**src/rtl/bus_req_pkg.sv**
```systemverilog
// Shared types, defaults and helpers for the multi-channel bus request master.
package bus_req_pkg;

  localparam int unsigned DefAddrW   = 32;
  localparam int unsigned DefDataW   = 64;
  localparam int unsigned DefNumCh   = 8;
  localparam int unsigned DefTimeout = 255;

  typedef enum logic {
    REQ_READ  = 1'b0,
    REQ_WRITE = 1'b1
  } req_kind_e;

  // Width of a channel index; never zero so single-channel users still get a port.
  function automatic int unsigned chan_idx_w(input int unsigned num_ch);
    return (num_ch > 1) ? $clog2(num_ch) : 1;
  endfunction

  localparam int unsigned DefIdxW = chan_idx_w(DefNumCh);

  typedef logic [DefIdxW-1:0] chan_idx_t;

endpackage

```
**src/rtl/rr_arbiter.sv**
```systemverilog
// Round-robin arbiter: highest priority goes to the channel after the last grant.
module rr_arbiter
  import bus_req_pkg::*;
#(
  parameter int unsigned NUM_CH = DefNumCh,
  localparam int unsigned IdxW = chan_idx_w(NUM_CH)
) (
  input  logic              clk,
  input  logic              reset,
  input  logic [NUM_CH-1:0] req_i,
  input  logic              advance_i,
  output logic [NUM_CH-1:0] grant_o,
  output logic [IdxW-1:0]   grant_idx_o,
  output logic              any_o
);

  logic [IdxW-1:0] last_q, last_d;
  logic [IdxW-1:0] cand;
  logic [IdxW-1:0] idx;
  logic            found;

  // Scan from last_grant+1 around the ring, keeping the first requester seen.
  always_comb begin
    found = 1'b0;
    idx   = '0;
    cand  = '0;
    for (int unsigned i = 1; i <= NUM_CH; i++) begin
      cand = IdxW'((32'(last_q) + i) % NUM_CH);
      if (!found && req_i[cand]) begin
        found = 1'b1;
        idx   = cand;
      end
    end
  end

  // One-hot grant, encoded index and next pointer.
  always_comb begin
    grant_o = '0;
    if (found) grant_o[idx] = 1'b1;
    grant_idx_o = idx;
    any_o       = found;
    last_d      = (advance_i && found) ? idx : last_q;
  end

  // Pointer resets to the top channel so channel 0 wins first.
  always_ff @(posedge clk or posedge reset) begin
    if (reset) last_q <= IdxW'(NUM_CH - 1);
    else       last_q <= last_d;
  end

endmodule

```
**src/rtl/bus_req_arbiter.sv**
```systemverilog
// Multi-channel request master: arbitrates client requests onto a single held
// output slot, tags each request with its channel and flags stalled requests.
module bus_req_arbiter
  import bus_req_pkg::*;
#(
  parameter int unsigned ADDR_W  = DefAddrW,
  parameter int unsigned DATA_W  = DefDataW,
  parameter int unsigned NUM_CH  = DefNumCh,
  parameter int unsigned TIMEOUT = DefTimeout,
  localparam int unsigned IdxW = chan_idx_w(NUM_CH),
  localparam int unsigned CntW = $clog2(TIMEOUT + 1)
) (
  input  logic                     clk,
  input  logic                     reset,
  input  logic [NUM_CH-1:0]        ch_valid,
  output logic [NUM_CH-1:0]        ch_ready,
  input  logic [NUM_CH-1:0]        ch_write,
  input  logic [NUM_CH*ADDR_W-1:0] ch_addr,
  input  logic [NUM_CH*DATA_W-1:0] ch_data,
  output logic [ADDR_W-1:0]        addr,
  output logic [DATA_W-1:0]        data,
  output logic                     wen,
  output logic                     ren,
  output logic [IdxW-1:0]          valid,
  input  logic                     ready,
  output logic                     err_timeout,
  input  logic                     err_clr
);

  logic [ADDR_W-1:0] addr_arr [NUM_CH];
  logic [DATA_W-1:0] data_arr [NUM_CH];

  for (genvar gi = 0; gi < NUM_CH; gi++) begin : g_unpack
    assign addr_arr[gi] = ch_addr[gi*ADDR_W +: ADDR_W];
    assign data_arr[gi] = ch_data[gi*DATA_W +: DATA_W];
  end

  logic [ADDR_W-1:0] addr_q, addr_d;
  logic [DATA_W-1:0] data_q, data_d;
  logic              wen_q, wen_d;
  logic              ren_q, ren_d;
  logic [IdxW-1:0]   idx_q, idx_d;
  logic [CntW-1:0]   wait_q, wait_d;
  logic              err_q, err_d;

  logic [NUM_CH-1:0] grant;
  logic [IdxW-1:0]   g;
  logic              any_req;
  logic              slot_full, take, accept, stall;
  req_kind_e         kind;

  assign slot_full = wen_q | ren_q;
  assign take      = !slot_full || ready;
  assign accept    = take && any_req;
  assign stall     = slot_full && !ready;
  assign kind      = req_kind_e'(ch_write[g]);

  rr_arbiter #(
    .NUM_CH (NUM_CH)
  ) u_rr_arbiter (
    .clk         (clk),
    .reset       (reset),
    .req_i       (ch_valid),
    .advance_i   (take),
    .grant_o     (grant),
    .grant_idx_o (g),
    .any_o       (any_req)
  );

  // Slot load on accept, drain on ready, otherwise hold everything stable.
  always_comb begin
    addr_d = addr_q;
    data_d = data_q;
    wen_d  = wen_q;
    ren_d  = ren_q;
    idx_d  = idx_q;
    if (accept) begin
      addr_d = addr_arr[g];
      data_d = (kind == REQ_WRITE) ? data_arr[g] : '0;
      wen_d  = (kind == REQ_WRITE);
      ren_d  = (kind == REQ_READ);
      idx_d  = g;
    end else if (ready) begin
      wen_d = 1'b0;
      ren_d = 1'b0;
    end
  end

  // Wait counter only runs while stalled; an accept can never coincide with a stall.
  always_comb begin
    wait_d = '0;
    if (stall) wait_d = (wait_q == CntW'(TIMEOUT)) ? wait_q : wait_q + 1'b1;
  end

  // Sticky timeout: a set in the same cycle beats a clear.
  always_comb begin
    err_d = err_q;
    if (stall && (wait_q == CntW'(TIMEOUT))) err_d = 1'b1;
    else if (err_clr)                        err_d = 1'b0;
  end

  // Slot, counter and flag state.
  always_ff @(posedge clk or posedge reset) begin
    if (reset) begin
      addr_q <= '0;
      data_q <= '0;
      wen_q  <= 1'b0;
      ren_q  <= 1'b0;
      idx_q  <= '0;
      wait_q <= '0;
      err_q  <= 1'b0;
    end else begin
      addr_q <= addr_d;
      data_q <= data_d;
      wen_q  <= wen_d;
      ren_q  <= ren_d;
      idx_q  <= idx_d;
      wait_q <= wait_d;
      err_q  <= err_d;
    end
  end

  assign ch_ready    = take ? grant : '0;
  assign addr        = addr_q;
  assign data        = data_q;
  assign wen         = wen_q;
  assign ren         = ren_q;
  assign valid       = idx_q;
  assign err_timeout = err_q;

endmodule

```
**config.mk**
```make
export PLATFORM = asap7
export DESIGN_NAME = bus_req_arbiter
export DESIGN_NICKNAME = d
export VERILOG_FILES = /design/src/rtl/bus_req_pkg.sv /design/src/rtl/rr_arbiter.sv /design/src/rtl/bus_req_arbiter.sv
export SDC_FILE = /design/constraint.sdc
export NUM_CORES = 1
export LEC_CHECK = 0
export BUFFER_PORTS_ARGS = -buffer_cell BUFx2_ASAP7_75t_R
export CORE_AREA = 3 3 27.9 28.1
export CORNER = TC
export DETAILED_ROUTE_END_ITERATION = 16
export DIE_AREA = 0 0 30.9 31.1
export HOLD_SLACK_MARGIN = 15.0
export PLACE_DENSITY = 0.62
export RECOVER_POWER = 50
export SLEW_MARGIN = 0
export SYNTH_ARGS = -nofsm -noshare
export SYNTH_HDL_FRONTEND = slang
export SYNTH_SLANG_ARGS = --single-unit
```
**constraint.sdc**
```tcl
# times in ps, capacitances in fF
create_clock -name clk -period 980 [get_ports clk]
set_clock_uncertainty 5 [all_clocks]
set_input_delay 294 -clock clk [delete_from_list [all_inputs] [get_ports clk]]
set_output_delay 294 -clock clk [all_outputs]
set_load 2 [all_outputs]
```
==> metrics.md, run 1 <==
| Metric | Value |
|---|---|
| Hold-fix buffers at CTS | 0 |
| Placed Cells | between 2,000 and 3,000 |
| Setup TNS | 0 ps |
| Setup repair bufs after CTS | 0 |
| Die Ht | 31.1 um |
| FF-to-FF Start | u_rr_arbiter.last_q[1] |
| Stages on worst setup path | 11 |
| Final nets | 3,382 |
| Post-synthesis cell area | ~210 um^2 |
| Post-Route WL | between 10 and 15 mm |
| Sequential share of the synthesized area | 0.207 |
| CTS tree | built |
| Post-synth top cells | AO21x1 (399), OA21x2 (289), AO22x1 (167) |
| CORE AREA | ~620 um^2 |
| Main flop type after synthesis | DFFASRHQNx1 |
| Worst Path Max Fanout | 8 |
| CTS buffer count | 17 |
| All-layer global routing usage | 0.133 |
| RSZ-0062 raised after global routing | no |
| Worst skew pair latency | 84 ps |
| I/O pin cnt | between 800 and 900 |
| PnR worst setup slack | 38.2 ps |
| Site row count | 92 |
| Hold Crit Class | reg -> reg |
| Sink Count | 113 |
| Mapped Cells | 1,737 |
| FF-to-FF path depth | 13 |
| Slew Viols, Final | between 100 and 150 |
| CP arrival | 643 ps |
| Run status | finished with violations |
| Per-cell routed wire length | 4.03 um |
| M3 WL post-DR | 4.08 mm |
| Drt first pass iters | 4 |
| Worst Hold Slack | slightly above 50 ps |
| Initial core utilization | 0.335 |
| Worst slack, placed | about 43 ps |
| Number of global-route vias before repair | 20,500 |
| Max Fclk | 1060 MHz |
| Critical path data required time | 681 ps |
| H-tree depth | 4 |
| Share of flip-flops with an asynchronous set or reset | 1.00 |
| Initial DRC count | 669 |
| Port buffer count | 897 |
| Crit-path cells | BUFx2 > NAND2x1 > OA211x2 > OR3x1 > AND4x2 > AND3x1 > AO32x2 > NOR2x2 > AND2x2 > AND2x2 > BUFx2 |
| R2r endpoint | data[4] |
| Ant. Diodes | 0 |
| Type of the worst setup path | in -> out |
| Crit-path max cell delay | 54 ps |
| Placed wire-length estimate | 9.12 mm |
| Distinct cells, synth | 44 |
| Synth top area share | 0.207 |
| Synth warnings | 1 |
| Max Cap Violations | 0 |
| Worst slew pin tran | 437 ps |
| First-pass GRT wire length | between 10 and 15 mm |
| Failing checks | max-slew violations |
| Die area | 961 um^2 |
| CP delay by family, top | simple AND/OR/NAND/NOR gates |
| FF-to-FF setup slack | 132 ps |
| Drt drc | 0 |
| Routability Congestion | about 0.63 |
| Final setup fails | 0 |
| Layout cell share with drive strength beyond 1 | 0.597 |
| Count leader, synth | AO21x1 |
| Area growth syn-to-layout | 34.2% |
| Crit path to | ch_ready[6] |
| Origin of the worst setup path | ch_valid[6] |
| Synth Register Bits | 113 |
| Post-CTS sizing | 0 |
| Top cells by area, synth | DFFASRHQNx1 (21%), AO21x1 (17%), OA21x2 (14%) |
| Total grt overflow | 0 |
| Final period utilization | 0.961 |
| Maximum number of pins on one net before global-route repair | 172 |
| Slew headroom | -0.366 |
| CP Capture Type | output pin |
| M4 wire len | 2.30 mm |
| Root Driver | BUFx8 |
| Via count | 22,700 |
| Via-per-instance ratio | 8.13 |
| Synth area leader | DFFASRHQNx1 |
| Worst Setup Start Kind | primary input |
| Post-Layout Cell Count | ~2,800 |
| Final Hold Fails | 0 |
| Slowest cell on crit path | AND4x2 |
| Longest Clk Path Bufs | 2 |
| Routed Antenna Nets | 0 |
| Die width | 30.9 um |
| Buf/Inv on CP | 2 |
| Min cycle time layout | 942 ps |
| Worst-path clk slew | about 13 ps |
| DRT M2 WL | ~3.2 mm |
| Synthesized area per cell | 0.119 um^2 |
how the worst min path moves through the flow:
stage / startpoint / endpoint / slack (ps) / cells past startpoint
6_report: ren / ren / 52 / 1
5_1_grt: ren / ren / 54 / 1
4_1_cts: ren / ren / 52 / 1
3_5_place_dp: ren / ren / 53 / 1
3_3_place_gp: ren / ren / 52 / 1
2_1_floorplan: ren / ren / 50 / 1
kinds of logic after synthesis:
kind of cell	count (synthesis)	share of synthesized area
AO/OA/AOI/OAI	1056	0.575
XOR/XNOR	7	0.00557
buffers and inverters	316	0.104
flip-flops	113	0.207
other	1	0.000212
AND/OR/NAND/NOR	244	0.108
layer usage:
metal,global-route usage,vias to the layer above,share of wire
M1,-,8010,-
M2,0.225,12000,0.28
M3,0.204,2110,0.36
M4,0.125,570,0.21
M5,0.119,8,0.15
M6,0.00132,4,0.0011
M7,0,-,0
through the flow:
step	area, um^2	util
2_1_floorplan	212	-
3_3_place_gp	269	0.437
3_5_place_dp	269	0.437
4_1_cts	277	0.448
5_1_grt	277	0.449
6_report	277	0.449
layout by cell type (no fill, tap or decap), types with 11 or more instances in the layout:
cell type    count
AO21x1         398
INVx1          114
BUFx16f         16
TIEHIx1        113
NAND2x1         45
OA211x2         14
BUFx2          898
AND2x2         142
AND3x1          11
BUFx6f          12
OR3x1           14
OA21x2         289
OA31x2          17
AO22x1         167
AO21x2          50
AO221x1         29
OA221x2         53
DFFASRHQNx1    113
final cells by class:
class	count	area, um^2
tie	113	4.94
inverter	117	5.18
sequential	113	42.8
clock buffer	21	6.09
multi-input combinational	1307	142
clock inverter	11	1.11
timing repair buffer	925	69.6
tap	184	5.37
fill	3390	340
state kept, by name, indices dropped and copies added, names as in the netlist:
register,flops
addr,32
data,64
wen,1
wait_q,8
err_timeout,1
ren,1
u_rr_arbiter.last_q,3
valid,3
Power of run 1 is left out: the tool's default activity adds up to more than one toggle a clock period on the data nets, which glitch-free logic cannot reach.
==> inputs of run 2 (changes only) <==
--- a/config.mk
+++ b/config.mk
@@ -6,11 +6,11 @@
 export NUM_CORES = 1
 export LEC_CHECK = 0
-export BUFFER_PORTS_ARGS = -buffer_cell BUFx2_ASAP7_75t_R
-export CORE_AREA = 3 3 27.9 28.1
+export CORE_AREA = 3 3 27.8 28
 export CORNER = TC
 export DETAILED_ROUTE_END_ITERATION = 16
-export DIE_AREA = 0 0 30.9 31.1
+export DIE_AREA = 0 0 30.8 31
+export DONT_BUFFER_PORTS = 1
 export HOLD_SLACK_MARGIN = 15.0
-export PLACE_DENSITY = 0.62
+export PLACE_DENSITY = 0.49
 export RECOVER_POWER = 50
 export SLEW_MARGIN = 0
--- a/constraint.sdc
+++ b/constraint.sdc
@@ -4,3 +4,3 @@
 set_input_delay 294 -clock clk [delete_from_list [all_inputs] [get_ports clk]]
 set_output_delay 294 -clock clk [all_outputs]
-set_load 2 [all_outputs]
+set_load 10 [all_outputs]
==> run 2 against run 1 <==
The run still ends with max-slew violations unresolved. Global-route usage decreased by 1.3 points. Design area is 24% lower. Final cell count down 32%. Non-clock buffer count fell by 888. Wire length down 9.9%. Via count shrank 19%. Critical path type unchanged.
==> metrics.md, run 2 (synthesis results as in run 1) <==
| Metric | Value |
|---|---|
| Run status | finished with violations |
| Failing checks | max-slew violations |
| All-layer global routing usage | 0.119 (-0.0132) |
| Maximum number of pins on one net before global-route repair | 158 (-8.1%) |
| PnR worst setup slack | 61.9 ps (+23.7 ps) |
| I/O pin cnt | 898 (unchanged) |
| Setup TNS | 0 ps (unchanged) |
| Max Cap Violations | 0 (unchanged) |
| Die area | 955 um^2 (-0.64%) |
| Site row count | 91 (-1.1%) |
| Initial core utilization | 0.340 (+0.00516) |
| Routability Congestion | 0.617 (-2.7%) |
| FF-to-FF Start | u_rr_arbiter.last_q[1] |
| Final setup fails | 0 (unchanged) |
| FF-to-FF path depth | 14 (+1) |
| Per-cell routed wire length | 5.32 um (+32%) |
| Drt first pass iters | 4 (unchanged) |
| Hold Crit Class | reg -> reg |
| Port buffer count | 0 (-100%) |
| Root Driver | BUFx8 |
| Hold-fix buffers at CTS | 0 (unchanged) |
| Max reg flops | 64 (unchanged) |
| Placed wire-length estimate | 8.47 mm (-7.2%) |
| Origin of the worst setup path | ch_valid[5] |
| H-tree depth | 4 (unchanged) |
| Cell area after placement | 205 um^2 (-24%) |
| Commonest non-fill, non-tap cell in the layout | AO21x1 |
| Type of the worst setup path | in -> out |
| Fin area | 212 um^2 (-24%) |
| Final Hold Fails | 0 (unchanged) |
| Longest Clk Path Bufs | 2 (unchanged) |
| First-pass GRT wire length | 13.2 mm (-11%) |
| Die width | 30.8 um (-0.32%) |
| FF+latch area | 42.8 um^2 (unchanged) |
| Filler instances | 2,965 (-13%) |
| Max Fclk | 1090 MHz (+2.6%) |
| Final nets | 2,494 (-26%) |
| Crit path to | ch_ready[5] |
| CORE AREA | 608 um^2 (-1.5%) |
| Hold wc startpoint | ren |
| Setup repair bufs after CTS | 0 (unchanged) |
| Die Ht | 31 um (-0.32%) |
| Drt drc | 0 (unchanged) |
| Initial DRC count | 580 (-13%) |
| Sink Count | 113 (unchanged) |
| Min cycle time layout | 918 ps (-23.7 ps) |
| Worst Hold Slack | 51.1 ps (-0.856 ps) |
| Worst slew pin tran | 327 ps (-110 ps) |
| Number of global-route vias before repair | 16,000 (-22%) |
| CTS tree | built |
| Critical path data required time | 681 ps (about the same) |
| Slew Viols, Final | 19 (-84%) |
| CP arrival | 619 ps (-24 ps) |
| Routed Antenna Nets | 0 (unchanged) |
| Worst slack, placed | 65.9 ps (+22.8 ps) |
| Final period utilization | 0.937 (-0.0242) |
| Post-CTS sizing | 0 (unchanged) |
| R2r endpoint | data[7] |
| Most frequent cells in the layout | AO21x1 (398), OA21x2 (289), AO22x1 (167) |
| RSZ-0062 raised after global routing | no |
| Post-Route WL | 10.1 mm (-9.9%) |
| CTS buffer count | 17 (unchanged) |
| Ant. Diodes | 0 (unchanged) |
| Worst Setup Start Kind | primary input |
| Worst-path clk slew | 12 ps (-2 ps) |
| Via count | 18,400 (-19%) |
| Layout cell share with drive strength beyond 1 | 0.389 (-0.208) |
| Total grt overflow | 0 (unchanged) |
| Via-per-instance ratio | 9.69 (+19%) |
| FF-to-FF setup slack | 148 ps (+16 ps) |
| Worst skew pair latency | 78 ps (-6 ps) |
| Multi-input logic area | 142 um^2 (unchanged) |
| Slew headroom | -0.0211 (+0.345) |
| Worst Path Max Fanout | 7 (-1) |
| CP Capture Type | output pin |
| Hold Path Stages | 1 (unchanged) |
| Area growth syn-to-layout | 2.66% |
[run 2: cell count changes in the layout (fill, tap and decap cells not counted)]
cell | previous run | this run
BUFx10 | 6 | 7
BUFx3 | 10 | 18
INVx3 | 7 | 4
BUFx2 | 898 | 4
BUFx6f | 12 | 14
BUFx24 | 2 | 0
INVx4 | 4 | 3
BUFx8 | 2 | 4
CKINVDCx5p33 | 1 | 0
[run 2: area by class of cell]
type / count / share of cell area
multi-input cells: 1307 / 0.670
flip-flops and latches: 113 / 0.202
clock buffers: 26 / 0.0320
well taps: 182 / 0.0250
inverters: 117 / 0.0244
tie cells: 113 / 0.0233
repair buffers: 37 / 0.0206
clock inverters: 6 / 0.00227
[run 2: worst min path at each step]
stage	slack [ps]	to
6_report	51	ren
5_1_grt	53	ren
4_1_cts	51	ren
3_5_place_dp	52	ren
3_3_place_gp	51	ren
2_1_floorplan	50	ren
[run 2: layer usage]
metal | up-vias | wire, um | GRT usage
M1 | 6233 | - | -
M2 | 9863 | 2990 | 0.203
M3 | 1782 | 3550 | 0.175
M4 | 509 | 2100 | 0.124
M5 | 32 | 1440 | 0.103
M6 | 8 | 54 | 0.00578
M7 | - | 0 | 0
[run 2: through the flow]
stage	utilization	std cells
after CTS	0.349	1901
after global placement	0.337	1869
after floorplan	-	1849
after detailed placement	0.337	1869
after global routing	0.349	1901
final	0.349	1901
[run 2: critical path, cell delays in order]
cell and delay [ps]:
NAND2x1 6, OA211x2 42, OR3x2 46, AND4x2 33, AND3x1 27, AO33x2 46, OR3x1 38, NOR2x1 23
AND3x1 33, BUFx6f 25
Power of run 2 is left out for the same reason.
